==> config.mk <==
export PLATFORM = ihp-sg13g2
export DESIGN_NAME = seq_detect_param
export DESIGN_NICKNAME = d
export VERILOG_FILES = /design/src/rtl/seq_det_pkg.sv /design/src/rtl/seq_detect_param_sat_counter.sv /design/src/rtl/seq_detect_param.sv
export SDC_FILE = /design/constraint.sdc
export NUM_CORES = 1
export LEC_CHECK = 0
export ABC_AREA = 1
export BUFFER_PORTS_ARGS = -buffer_cell sg13g2_buf_1
export CAP_MARGIN = 15
export CORE_MARGIN = 24
export CORE_UTILIZATION = 45
export CTS_CLUSTER_DIAMETER = 30
export DETAILED_ROUTE_END_ITERATION = 8
export PLACE_DENSITY = 0.73
export REMOVE_ABC_BUFFERS = 1
export SLEW_MARGIN = 20
export SYNTH_ARGS = -nofsm -noshare
export SYNTH_HDL_FRONTEND = slang
export SYNTH_SLANG_ARGS = --single-unit
==> constraint.sdc <==
create_clock -name clk -period 2.5 [get_ports clk]
set_input_delay 0.125 -clock clk [delete_from_list [all_inputs] [get_ports clk]]
set_output_delay 0.125 -clock clk [all_outputs]
set_load 0.01 [all_outputs]
==> src/rtl/seq_det_pkg.sv <==
// Shared definitions for the parametrised serial pattern detector family.
// Holds the default sizing, output-mode constants and the length-to-mask helper.
package seq_det_pkg;

    localparam int DEF_MAX_LEN = 8;
    localparam int LEN_W       = $clog2(DEF_MAX_LEN + 1);

    localparam bit MODE_MEALY = 1'b0;
    localparam bit MODE_MOORE = 1'b1;

    // Patterns are right-aligned, so only the low len bits take part in a compare.
    function automatic logic [31:0] mask_len(input int unsigned len);
        if (len >= 32) begin
            return '1;
        end
        return (32'd1 << len) - 32'd1;
    endfunction

endpackage

==> src/rtl/seq_detect_param_sat_counter.sv <==
// Saturating up-counter: advances once per inc pulse and sticks at all-ones.
// sat is high for as long as the count holds its maximum value.
module sat_counter #(
    parameter int CNT_W = 8
) (
    input  logic             clk,
    input  logic             rst,
    input  logic             inc,
    output logic [CNT_W-1:0] cnt,
    output logic             sat
);

    logic [CNT_W-1:0] cnt_q;
    logic [CNT_W-1:0] cnt_d;

    assign sat = &cnt_q;
    assign cnt = cnt_q;

    always_comb begin
        cnt_d = cnt_q;
        if (inc && !sat) begin
            cnt_d = cnt_q + CNT_W'(1);
        end
    end

    always_ff @(posedge clk) begin
        if (rst) begin
            cnt_q <= '0;
        end else begin
            cnt_q <= cnt_d;
        end
    end

endmodule

==> src/rtl/seq_detect_param.sv <==
// Run-time loadable serial bit-pattern detector with optional overlap and
// Moore/Mealy output, input qualification and a saturating match counter.
module seq_detect_param
    import seq_det_pkg::*;
#(
    parameter int                 MAX_LEN = 8,
    parameter logic [MAX_LEN-1:0] DEF_PAT = MAX_LEN'(3'b011),
    parameter int                 DEF_LEN = 3,
    parameter bit                 OVERLAP = 1'b1,
    parameter bit                 MOORE   = MODE_MOORE,
    parameter int                 CNT_W   = 8
) (
    input  logic                         clk,
    input  logic                         rst,
    input  logic                         x,
    input  logic                         x_vld,
    input  logic                         load,
    input  logic [MAX_LEN-1:0]           pat_in,
    input  logic [$clog2(MAX_LEN+1)-1:0] len_in,
    output logic                         y,
    output logic [CNT_W-1:0]             match_cnt,
    output logic                         cnt_sat,
    output logic                         len_err
);

    localparam int LW = $clog2(MAX_LEN + 1);

    logic [MAX_LEN-1:0] pat_q,  pat_d;
    logic [LW-1:0]      len_q,  len_d;
    logic [MAX_LEN-1:0] hist_q, hist_d;
    logic [LW-1:0]      fill_q, fill_d;
    logic               len_err_q, len_err_d;
    logic               y_q, y_d;

    logic               accept;
    logic [MAX_LEN-1:0] window;
    logic [MAX_LEN-1:0] pat_mask;
    logic               fill_ok;
    logic               pat_eq;
    logic               hit;

    // The incoming bit is compared together with the stored history, so a
    // match is recognised in the same cycle its final bit is sampled.
    always_comb begin
        accept   = x_vld && !load && !rst;
        window   = {hist_q[MAX_LEN-2:0], x};
        pat_mask = MAX_LEN'(mask_len(32'(len_q)));
        fill_ok  = ({1'b0, fill_q} + (LW+1)'(1)) >= {1'b0, len_q};
        pat_eq   = ((window ^ pat_q) & pat_mask) == '0;
        hit      = accept && !len_err_q && fill_ok && pat_eq;
    end

    always_comb begin
        pat_d     = pat_q;
        len_d     = len_q;
        hist_d    = hist_q;
        fill_d    = fill_q;
        len_err_d = len_err_q;
        y_d       = hit;
        if (load) begin
            pat_d     = pat_in;
            len_d     = len_in;
            hist_d    = '0;
            fill_d    = '0;
            len_err_d = (len_in < LW'(2)) || (32'(len_in) > MAX_LEN);
        end else if (x_vld) begin
            hist_d = window;
            if (fill_q != LW'(MAX_LEN)) begin
                fill_d = fill_q + LW'(1);
            end
            // Non-overlapping mode forgets everything that formed the match.
            if (hit && !OVERLAP) begin
                fill_d = '0;
            end
        end
    end

    always_ff @(posedge clk) begin
        if (rst) begin
            pat_q     <= DEF_PAT;
            len_q     <= LW'(DEF_LEN);
            hist_q    <= '0;
            fill_q    <= '0;
            len_err_q <= 1'b0;
            y_q       <= 1'b0;
        end else begin
            pat_q     <= pat_d;
            len_q     <= len_d;
            hist_q    <= hist_d;
            fill_q    <= fill_d;
            len_err_q <= len_err_d;
            y_q       <= y_d;
        end
    end

    sat_counter #(
        .CNT_W(CNT_W)
    ) u_match_counter (
        .clk(clk),
        .rst(rst),
        .inc(hit),
        .cnt(match_cnt),
        .sat(cnt_sat)
    );

    assign y       = (MOORE == MODE_MOORE) ? y_q : hit;
    assign len_err = len_err_q;

endmodule

* Yosys cells after proc, flatten, opt, wreduce, memory -nomap -nowiden
Index checks and enable logic that the tools add are counted.
Widths: inputs -> output; s select.
** Storage, ports and cells
- ROM bits :: 0
- Output and inout bits :: 11
- Register bits after elaboration :: 33
- Memories :: 0
- Bits in latches :: 0
- Logic and storage cells :: 33
- Bits in writable memories :: 0
- Input bits :: 17
** Operators by class
- Bitwise gates (word level) :: 2
- Equal/unequal tests :: 1
- Shift-type cells :: 1
- $mul :: 0
- Add/subtract/negate cells :: 4
- Divide/modulo/power cells :: 0
- $lt $le $gt $ge :: 3
- Muxes and demuxes :: 0
- Reductions and logical operators :: 15
** Operator list (number)
- $add 8x1->8 const B :: 1
- $and 8x8->8 :: 1
- $logic_not 8->1 :: 1
- $reduce_and 8->1 :: 1
- $shl 1x4->8 const A :: 1
- $sub 8x1->8 const B :: 1
- $xor 8x8->8 :: 1
- $logic_and 1x1->1 :: 6
- $add 4x1->5 const B :: 1
- $ge 5x4->1 :: 1
- $add 4x1->4 const B :: 1
- $gt 4x4->1 const B :: 1
- $logic_not 1->1 :: 4
- $lt 4x2->1 const B :: 1
- $ne 4x4->1 const B :: 1
- $reduce_and 2->1 :: 1
- $reduce_or 2->1 :: 1
- $logic_or 1x1->1 :: 1

* Logic depth before layout (Yosys ltp)
Gate-level depths: netlist of the first run.
- Depth in word-level cells :: 7
- Depth in mapped cells :: 12

* Cells and area by module
From an unflattened synthesis of the first run, not the netlist that was laid out.
** Unflattened totals
- Cell total of the unflattened synthesis :: 225
- Area total of the unflattened synthesis :: 3264.0 µm²
** By module, submodules not included
- seq_detect_param :: area an instance 2409.4 µm², cells an instance 169, instances 1
- sat_counter :: area an instance 854.6 µm², cells an instance 56, instances 1

* Worst setup path after synthesis of the first run
Ideal clock, no wire load.
- Kind :: flip-flop to flip-flop
- From :: register u_match_counter.cnt_q[1], in the netlist u_match_counter.cnt[1]
- To :: register u_match_counter.cnt_q[4], in the netlist u_match_counter.cnt[4]
- Setup time :: 0.124 ns
- Buffers on the path :: 1
- Stages on the path, launching flop included :: 10
- Arrival time :: 0.953 ns
- Clock period less this slack :: 1.077 ns
- Path slack :: 1.423 ns
- Path through :: dfrbpq_1 -> nand2_2 -> nor3_2 -> nand3_1 -> nor2b_2 -> nand2_2 -> nand3_1 -> buf_4 -> nand2_1 -> a21oi_1
** On the way
- Word-level cells in the longest chain between the ends :: 3
** RTL lines
- from (decl) :: line seq_detect_param_sat_counter.sv:13 : logic [CNT_W-1:0] cnt_q;
- from (signal assigned) :: line seq_detect_param_sat_counter.sv:30 : cnt_q <= cnt_d;
- branches (longest 3 deep; another with $add 8x1->8)
Several ways; the timed one is not identified.
A chain may end at the register's enable or synchronous reset.

* Final worst setup path of the first run
- From :: register len_q[1]
- To :: register u_match_counter.cnt_q[2], in the netlist u_match_counter.cnt[2]
** On the way
- Word-level cells in the longest chain between the ends :: 6
** RTL lines
- from (decl) :: line seq_detect_param.sv:29 : logic [LW-1:0] len_q, len_d;
- from (signal assigned) :: line seq_detect_param.sv:81 : len_q <= LW'(DEF_LEN);
- from (signal assigned) :: line seq_detect_param.sv:88 : len_q <= len_d;
- $shl 1x4->8 :: line seq_det_pkg.sv:16 : return (32'd1 << len) - 32'd1;
- $sub 8x1->8 :: line seq_det_pkg.sv:16
- $and 8x8->8 :: line seq_detect_param.sv:49 : pat_eq = ((window ^ pat_q) & pat_mask) == '0;
- $logic_not 8->1 :: line seq_detect_param.sv:49
- $logic_and 1x1->1 * :: line seq_detect_param.sv:50 : hit = accept && !len_err_q && fill_ok && pat_eq;
- $logic_and 1x1->1 * :: line seq_detect_param_sat_counter.sv:21 : if (inc && !sat) begin
Every way passes the cells marked *; elsewhere a longest branch is shown, timed or not.

==> results.yml, run 1 <==
sta:
  finalCritPeriodShare_pct: 52.6
  finClkSkew_ns: 0.00466
  worst_pin_slew_ns: 0.306
  finalSetupTns_ns: 0
  drv_fanout: 0
  report.final.setup_viol: 0
  relSlewSlack_pct: 87.8
  maxSlewViolCount: 0
  rsz0062_at_grt: "false"
  max_freq_mhz: 761
  period_needed_ns: 1.31
  final_hold_viol_count: 0
place:
  dpl.cell_count: 280
  gp_congestion: 0.505
  io_buffers: 27
  hpwl_um: 4330
yosys:
  ys.flop_type: "dfrbpq_1"
  ys_seq_area_share_pct: 50.1
  synth_cell_types: 25
  synth_seq_cells: 33
  yosys_warnings: 1
  syn_area_per_cell_um2: 14.5
  syn_inst: 222
  syn_area_um2: 3230
detailed_routing:
  wl_per_cell_um: 18.5
  drt_iter0_markers: 51
  routed_wl_um: 5480
  vias_per_cell: 4.92
  wl_metal2_um: 2930
  first_pass_iters: 4
  wl_metal4_um: 36
  drc: 0
  wl_metal3_um: 2510
  ant_nets: 0
  via_count: 1456
cts:
  cts_setup_buffers: 0
  ctsResizeCount: 0
  cts.clk_slew.worst_paths_ns: 0.04
  clock-sinks: 33
  cts-root-buf: "buf_4"
  cts_buffer_depth: 2
  htreeDepth: 3
  cts_hold_buf: 0
  cts_inserted_buffers: 9
  clkLatencyLatePin_ns: 0.23
  cts_tree: "done"
power:
  ir_drop_uv: 4250
  total_power_mw: 1.08
  power-per-cell-area_nw_per_um2: 283
  p_leak_nw: 189
cells_and_area:
  drive_above_1_share_pct: 8.78
  final_cell_mix: "41 x inv_1, 41 x nand2_1, 33 x dfrbpq_1, 33 x tiehi, 31 x buf_1"
  nFillCells: 400
  n_antenna_cell: 0
  area_growth_pct: 18.1
  fin_cells: 296
  layout.nets: 308
floorplanning:
  core_area_um2: 6710
  ioPinCount: 28
  core.rowCount: 21
  die_x_um: 133
  fp.dieH_um: 133
  start_util_pct: 48.1
  n_tap_cell: 0
  die_area_um2: 17600
worst_setup_path:
  r2r-start: "len_q[1]$_SDFFE_PP1P_"
  critPathCaptureType: "flop"
  reg2reg_depth: 11
  criticalPathCategory: "flop to flop"
  worstPathRequired_ns: 2.61
  cp.arrival_ns: 1.42
  r2r_setup_slack_ns: 1.19
  start_kind: "flop"
  cp_max_fo: 7
  r2r-end: "u_match_counter.cnt[2]$_SDFFE_PP0P_"
grt:
  grt_pass1_vias: 1535
  antenna_found_initial: 0
  grt_max_degree: 9
  grt_pass1_wl_um: 9100
  grt_remaining_overflow: 0
  gr-usage-all-layers_pct: 4.75
hold_path:
  holdPathEnd: "pat_q[3]$_SDFFE_PP0P_"
  hold_start: "pat_in[3]"
  hold_class: "primary input to flop"
  hold_path_depth: 3
run_status:
  outcome: "finished, final reports clean"
job:
  maxCapViolations: 0
==> worst max-delay path, cell delays in order, from the launching register on <==
cell and delay, ns:
dfrbpq_1 0.20, nor2_1 0.12, nand2_1 0.07, nand2_1 0.05, nand2_1 0.06, nor2b_2 0.06, nand2_2 0.05, nor2_2 0.13
nand3_1 0.30, nand2_2 0.08, nand2_2 0.05, nor2_2 0.04
==> stage by stage <==
step | area (um2) | util (%) | hold WS (ns) | worst slack [ns]
final | 3810 | 56.8 | 0.0548 | 1.19
after global routing | 3810 | 56.8 | 0.0391 | 1.03
after detailed placement | 3640 | 54.3 | 0.289 | 1.09
after global placement | 3640 | 54.3 | 0.285 | 1.12
after CTS | 3810 | 56.8 | 0.0429 | 1.17
after floorplan | 3410 | - | 0.178 | 1.34
==> routing by layer <==
metal	share of wire [%]	GRT usage, %	vias to the layer above
Metal2	54	11.6	609
Metal1	-	-	836
Metal4	0.66	0	0
Metal5	0	0	-
Metal3	46	7.77	11
==> layout make-up <==
class,count,area [um2],share of cell area (%)
Clock buffer,9,131,3.43
Inverter,36,203,5.34
Timing Repair Buffer,31,225,5.91
Sequential cell,33,1620,42.4
Multi-Input combinational cell,147,1360,35.6
Clock inverter,7,38.1,1.00
Tie cell,33,240,6.29
==> sequential cells by signal, summed over array words and instances (netlist names) <==
signal	cells
hist_q	7
y	1
len_err	1
pat_q	8
u_match_counter.cnt	8
len_q	4
fill_q	4
==> kinds of logic (layout without fill, tap and decap cells) <==
logic type | Yosys count | count (layout) | share of synthesized area (%)
DFF | 33 | 33 | 50.1
AOI/OAI and AO/OA | 41 | 41 | 11.8
and+or+nand+nor | 93 | 93 | 24.4
xor gates and xnor gates | 13 | 13 | 5.85
other | 1 | 33 | 0.225
buffers and inverters | 41 | 83 | 7.65
==> report_power, final <==
group	total (mW)	switching [mW]	internal, mW
clock	0.277	0.137	0.140
combinational	0.0661	0.0422	0.0239
sequential	0.734	0.00791	0.726
==> synthesized netlist by cell type, types with 4 or more instances <==
library cell   n  area [um2]
a21oi_1       20         181
o21ai_1       16         145
xor2_1         9         131
buf_1          4        29.0
dfrbpq_1      33        1620
nor2_1        21         152
xnor2_1        4        58.1
inv_1         34         185
a22oi_1        5        54.2
nand2_1       41         298
nand4_1        4        43.5
nand3_1        4        36.3
nand2_2        7        76.2
==> worst max-delay path by stage <==
stage | startpoint | end | slack (ns) | cells past startpoint
4_1_cts | u_match_counter.cnt[1]$_SDFFE_PP0P_ | cnt_sat | 1.17 | 7
6_report | len_q[1]$_SDFFE_PP1P_ | u_match_counter.cnt[2]$_SDFFE_PP0P_ | 1.19 | 11
3_5_place_dp | rst | u_match_counter.cnt[2]$_SDFFE_PP0P_ | 1.09 | 12
3_3_place_gp | rst | u_match_counter.cnt[2]$_SDFFE_PP0P_ | 1.12 | 12
2_1_floorplan | load | u_match_counter.cnt[2]$_SDFFE_PP0P_ | 1.34 | 11
5_1_grt | u_match_counter.cnt[1]$_SDFFE_PP0P_ | cnt_sat | 1.03 | 7
No activity file was read; power rests on OpenSTA's default activity.
==> inputs of run 2 (changes only) <==
Clock period 2.5 ns to 1.35 ns, I/O delays scaled along.
==> run 2 against run 1 <==
Fmax grew 6.2%. Flip-flop and latch count is the same. Register-to-register slack lost 1.1 ns. Sequential power grew 85%. Combinational power grew 110%. Clock-buffer cell count is the same. Largest cell class unchanged. Routed wire length grew 0.38%. Critical path type unchanged. Non-clock buffer count grew 12. Final area grew 3.3%.
==> results.yml, run 2 (synthesis gave the netlist of run 1 again) <==
detailed_routing:
  wl_metal2_um: 2970
  wl_per_cell_um: 17.9
  routed_wl_um: 5500
  ant_nets: 0
  drc: 0
  first_pass_iters: 4
  drt_iter0_markers: 44
  vias_per_cell: 4.84
  wl_metal3_um: 2450
  via_count: 1490
  wl_metal4_um: 79
sta:
  max_freq_mhz: 808
  maxSlewViolCount: 0
  finalCritPeriodShare_pct: 91.6
  rsz0062_at_grt: "false"
  report.final.setup_viol: 0
  finClkSkew_ns: 0.00628
  relSlewSlack_pct: 86.6
  hold_ws_ns: 0.0124
  period_needed_ns: 1.24
  finalSetupTns_ns: 0
  drv_fanout: 0
  worst_pin_slew_ns: 0.335
  final_hold_viol_count: 0
  fin_ws_ns: 0.113
cells_and_area:
  drive_above_1_share_pct: 9.42
  layout.nets: 320
  area_growth_pct: 22.0
  fin_area_um2: 3940
  n_antenna_cell: 0
  final_cell_mix: "41 x inv_1, 41 x nand2_1, 39 x buf_1, 33 x tiehi, 32 x dfrbpq_1"
  nFillCells: 396
floorplanning:
  n_tap_cell: 0
  start_util_pct: 48.1
  core.rowCount: 21
  core_area_um2: 6710
  die_area_um2: 17600
  die_x_um: 133
  ioPinCount: 28
  fp.dieH_um: 133
cts:
  htreeDepth: 3
  cts-root-buf: "buf_4"
  clock-sinks: 33
  cts_tree: "done"
  clkLatencyLatePin_ns: 0.22
  cts.clk_slew.worst_paths_ns: 0.04
  cts_inserted_buffers: 9
  cts_buffer_depth: 2
grt:
  grt_remaining_overflow: 0
  grt_pass1_wl_um: 8730
  grt_max_degree: 9
  gr-usage-all-layers_pct: 4.50
  antenna_found_initial: 0
  grt_pass1_vias: 1531
worst_setup_path:
  cp_max_fo: 6
  critPathCaptureType: "flop"
  cp.arrival_ns: 1.32
  criticalPathCategory: "flop to flop"
  start_kind: "flop"
  worstPathRequired_ns: 1.44
place:
  hpwl_um: 4300
  dp_slack_ns: 0.0752
  gp_congestion: 0.506
  io_buffers: 27
  place_area_um2: 3710
hold_path:
  hold_class: "primary input to flop"
power:
  p_leak_nw: 185
  power-per-cell-area_nw_per_um2: 508
  ir_drop_uv: 3820
  total_power_mw: 2.00
run_status:
  outcome: "finished, final reports clean"
job:
  maxCapViolations: 0
==> run 2: cell count changes in the layout (fill, tap and decap cells not counted), sizes merged <==
cell	change
buf	+9
dlygate4sd3	+3
==> run 2: metal layers <==
layer / track usage (%) / share of wire [%] / up-vias
Metal1: - / - / 861
Metal2: 10.9 / 54 / 619
Metal3: 7.51 / 45 / 10
Metal4: 0 / 1.4 / 0
Metal5: 0 / 0 / -
==> run 2: repair_timing <==
item | CTS | global route
hold buffers | 2 | 1
setup buffers | 0 | 0
gates resized for setup | 0 | 2
hold endpoints to repair | 2 | 1
endpoints found under the setup margin | 0 | 5
==> run 2: final timing paths <==
path,from,endpoint,slack [ns],cells after the start
max reg2reg,len_q[1]$_SDFFE_PP1P_,u_match_counter.cnt[6]$_SDFFE_PP0P_,0.11,11
max,len_q[1]$_SDFFE_PP1P_,u_match_counter.cnt[6]$_SDFFE_PP0P_,0.11,11
min reg2reg,pat_q[0]$_SDFFE_PP1P_,pat_q[0]$_SDFFE_PP1P_,0.30,2
min,pat_in[6],pat_q[6]$_SDFFE_PP0P_,0.01,3
==> run 2: where the power goes <==
part	total, mW	internal [mW]	switching, mW
Clock	0.504	0.259	0.244
Sequential	1.36	1.35	0.0139
Combinational	0.136	0.0527	0.0831
==> run 2: per-stage QoR <==
| stage | cells | utilization, % |
|---|---|---|
| 2_1_floorplan | 249 | - |
| 3_3_place_gp | 289 | 55.4 |
| 6_report | 308 | 58.7 |
| 4_1_cts | 307 | 58.4 |
| 3_5_place_dp | 289 | 55.4 |
| 5_1_grt | 308 | 58.7 |
==> run 2: layout make-up <==
cell class / instances / area (um2) / area share (%)
multi-input cells: 147 / 1360 / 34.5
repair buffers: 43 / 347 / 8.81
inverters: 36 / 203 / 5.16
clock buffers: 9 / 131 / 3.32
clock inverters: 7 / 38.1 / 0.968
flip-flops and latches: 33 / 1620 / 41.1
tie cells: 33 / 240 / 6.09
==> run 2: critical path, stage by stage (launching register included) <==
cell	delay, ns
dfrbpq_1	0.21
nor2_2	0.10
nand2_1	0.06
nand2_1	0.04
nand2_1	0.06
nor2b_2	0.06
nand2_2	0.06
nor2_2	0.07
buf_1	0.14
and2_1	0.15
nand2b_1	0.07
a21oi_1	0.09
==> inputs of run 3 (changes only) <==
Clock period 1.35 ns to 1.5 ns, I/O delays scaled along.
==> run 3 against run 2 <==
Clock skew shrank 0.0024 ns. Setup slack gained 0.033 ns. Total power shrank 11%. Worst hold slack gained 0.0062 ns. Largest power group unchanged. Clock power shrank 11%. Core utilization shrank 1.2 points. First-iteration DRC count grew 14%. Routed wire length shrank 3.2%. Non-clock buffer count shrank 7. Critical endpoint is now u_match_counter.cnt[2]$_SDFFE_PP0P_. Combinational power shrank 15%. Critical path depth grew 1.
==> results.yml, run 3 (synthesis gave the netlist of run 1 again) <==
worst_setup_path:
  max_stage_delay_ns: 0.21
  critPathCaptureType: "flop"
  start_kind: "flop"
  cp.arrival_ns: 1.46
  r2r-start: "len_q[1]$_SDFFE_PP1P_"
  reg2reg_depth: 12
  crit_chain: "nor2_1 > nand2_1 > nand2_1 > nand2_1 > nor2b_2 > nand2_2 > nor2_2 > nand3_1 > buf_1 > nand2_2 > nand2_2 > nor2_2"
  r2r-end: "u_match_counter.cnt[2]$_SDFFE_PP0P_"
  r2r_setup_slack_ns: 0.15
  worstPathRequired_ns: 1.61
  criticalPathCategory: "flop to flop"
  cpMaxStageDelayCell: "nand3_1"
  cp_max_fo: 7
floorplanning:
  fp.dieH_um: 133
  die_area_um2: 17600
  n_tap_cell: 0
  core_area_um2: 6710
  ioPinCount: 28
  start_util_pct: 48.1
  die_x_um: 133
  core.rowCount: 21
cells_and_area:
  drive_above_1_share_pct: 8.64
  layout.nets: 313
  fin_cells: 301
  final_cell_mix: "41 x inv_1, 41 x nand2_1, 35 x buf_1, 33 x dfrbpq_1, 33 x tiehi"
  final_core_util_pct: 57.5
  n_antenna_cell: 0
  area_growth_pct: 19.5
sta:
  finalSetupTns_ns: 0
  relSlewSlack_pct: 89.5
  period_needed_ns: 1.35
  maxSlewViolCount: 0
  final_hold_viol_count: 0
  drv_fanout: 0
  finalCritPeriodShare_pct: 90.2
  hold_ws_ns: 0.0186
  finClkSkew_ns: 0.00387
  report.final.setup_viol: 0
  max_freq_mhz: 739
  worst_pin_slew_ns: 0.264
  rsz0062_at_grt: "false"
grt:
  antenna_found_initial: 0
  gr-usage-all-layers_pct: 4.51
  grt_remaining_overflow: 0
  grt_pass1_vias: 1548
  grt_max_degree: 9
  grt_pass1_wl_um: 8740
power:
  pwr-share-comb_pct: 6.4
  sw_frac_of_total_pct: 16.8
  power-per-cell-area_nw_per_um2: 463
  power.internal_mw: 1.49
  pwr-share-seq_pct: 68.5
  power_frac_clock_pct: 25.1
  ir_drop_uv: 4360
  p_leak_nw: 188
  netSwitchingPower_mw: 0.299
cts:
  clkLatencyLatePin_ns: 0.22
  htreeDepth: 3
  cts_inserted_buffers: 9
  cts.clk_slew.worst_paths_ns: 0.04
  clock-sinks: 33
  cts-root-buf: "buf_4"
  cts_setup_buffers: 0
  cts_buffer_depth: 2
  cts_tree: "done"
run_status:
  outcome: "finished, final reports clean"
detailed_routing:
  wl_per_cell_um: 17.7
  routed_wl_um: 5320
  drt_iter0_markers: 50
  ant_nets: 0
  drc: 0
  vias_per_cell: 4.84
  via_count: 1458
  first_pass_iters: 4
place:
  io_buffers: 27
  gp_congestion: 0.503
  hpwl_um: 4190
  dpl.cell_count: 284
hold_path:
  hold_class: "primary input to flop"
  hold_start: "pat_in[4]"
  holdPathEnd: "pat_q[4]$_SDFFE_PP0P_"
  hold_path_depth: 3
job:
  maxCapViolations: 0
## run 3: repair_timing
| action | 4_1_cts | 5_1_grt |
|---|---|---|
| setup endpoints to repair | 0 | 0 |
| hold buffers | 1 | 0 |
| endpoints found under the hold margin | 1 | 0 |
| resized for setup | 0 | 0 |
## run 3: layer usage
layer | wire length [um] | vias to the layer above | global-route usage [%]
Metal5 | 0 | - | 0
Metal4 | 47 | 0 | 0
Metal3 | 2440 | 6 | 7.91
Metal2 | 2830 | 609 | 10.4
Metal1 | - | 843 | -
## run 3: final cells by class
cell class                      instances  area (um2)
Clock buffer                            9         131
Clock inverter                          7        38.1
Fill cell                             401        2850
Inverter                               36         203
Multi-Input combinational cell        147        1360
Sequential cell                        33        1620
Tie cell                               33         240
Timing Repair Buffer                   36         270
## run 3: through the flow
step | setup WS (ns) | power, mW | cell area, um2
floorplan | 0.380 | 1.31 | 3410
global placement | 0.219 | 1.35 | 3670
detailed placement | 0.178 | 1.35 | 3670
CTS | 0.173 | 1.80 | 3850
global route | 0.0255 | 1.86 | 3850
finish | 0.147 | 1.79 | 3850
## run 3: worst max path at each step
| stage | slack (ns) | cells after the start | start | end |
|---|---|---|---|---|
| 6_report | 0.15 | 12 | len_q[1]$_SDFFE_PP1P_ | u_match_counter.cnt[2]$_SDFFE_PP0P_ |
| 5_1_grt | 0.03 | 12 | len_q[1]$_SDFFE_PP1P_ | u_match_counter.cnt[2]$_SDFFE_PP0P_ |
| 4_1_cts | 0.17 | 12 | len_q[1]$_SDFFE_PP1P_ | u_match_counter.cnt[2]$_SDFFE_PP0P_ |
| 3_5_place_dp | 0.18 | 13 | rst | u_match_counter.cnt[2]$_SDFFE_PP0P_ |
| 3_3_place_gp | 0.22 | 13 | rst | u_match_counter.cnt[2]$_SDFFE_PP0P_ |
| 2_1_floorplan | 0.38 | 11 | len_q[1]$_SDFFE_PP1P_ | u_match_counter.cnt[2]$_SDFFE_PP0P_ |
## run 3: critical path, delay by kind of cell (launching register included)
family	cells	cell delay [ns]
AND/OR/NAND/NOR	11	0.89
flip-flops	1	0.20
buffers and inverters	1	0.15
## run 3: power groups by stage
stage               Combinational [mW]  Sequential [mW]  Clock [mW]
floorplan                       0.0760             1.23           0
global placement                 0.111             1.24           0
detailed placement               0.112             1.24           0
CTS                              0.114             1.22       0.466
global route                     0.135             1.22       0.503
finish                           0.115             1.22       0.448
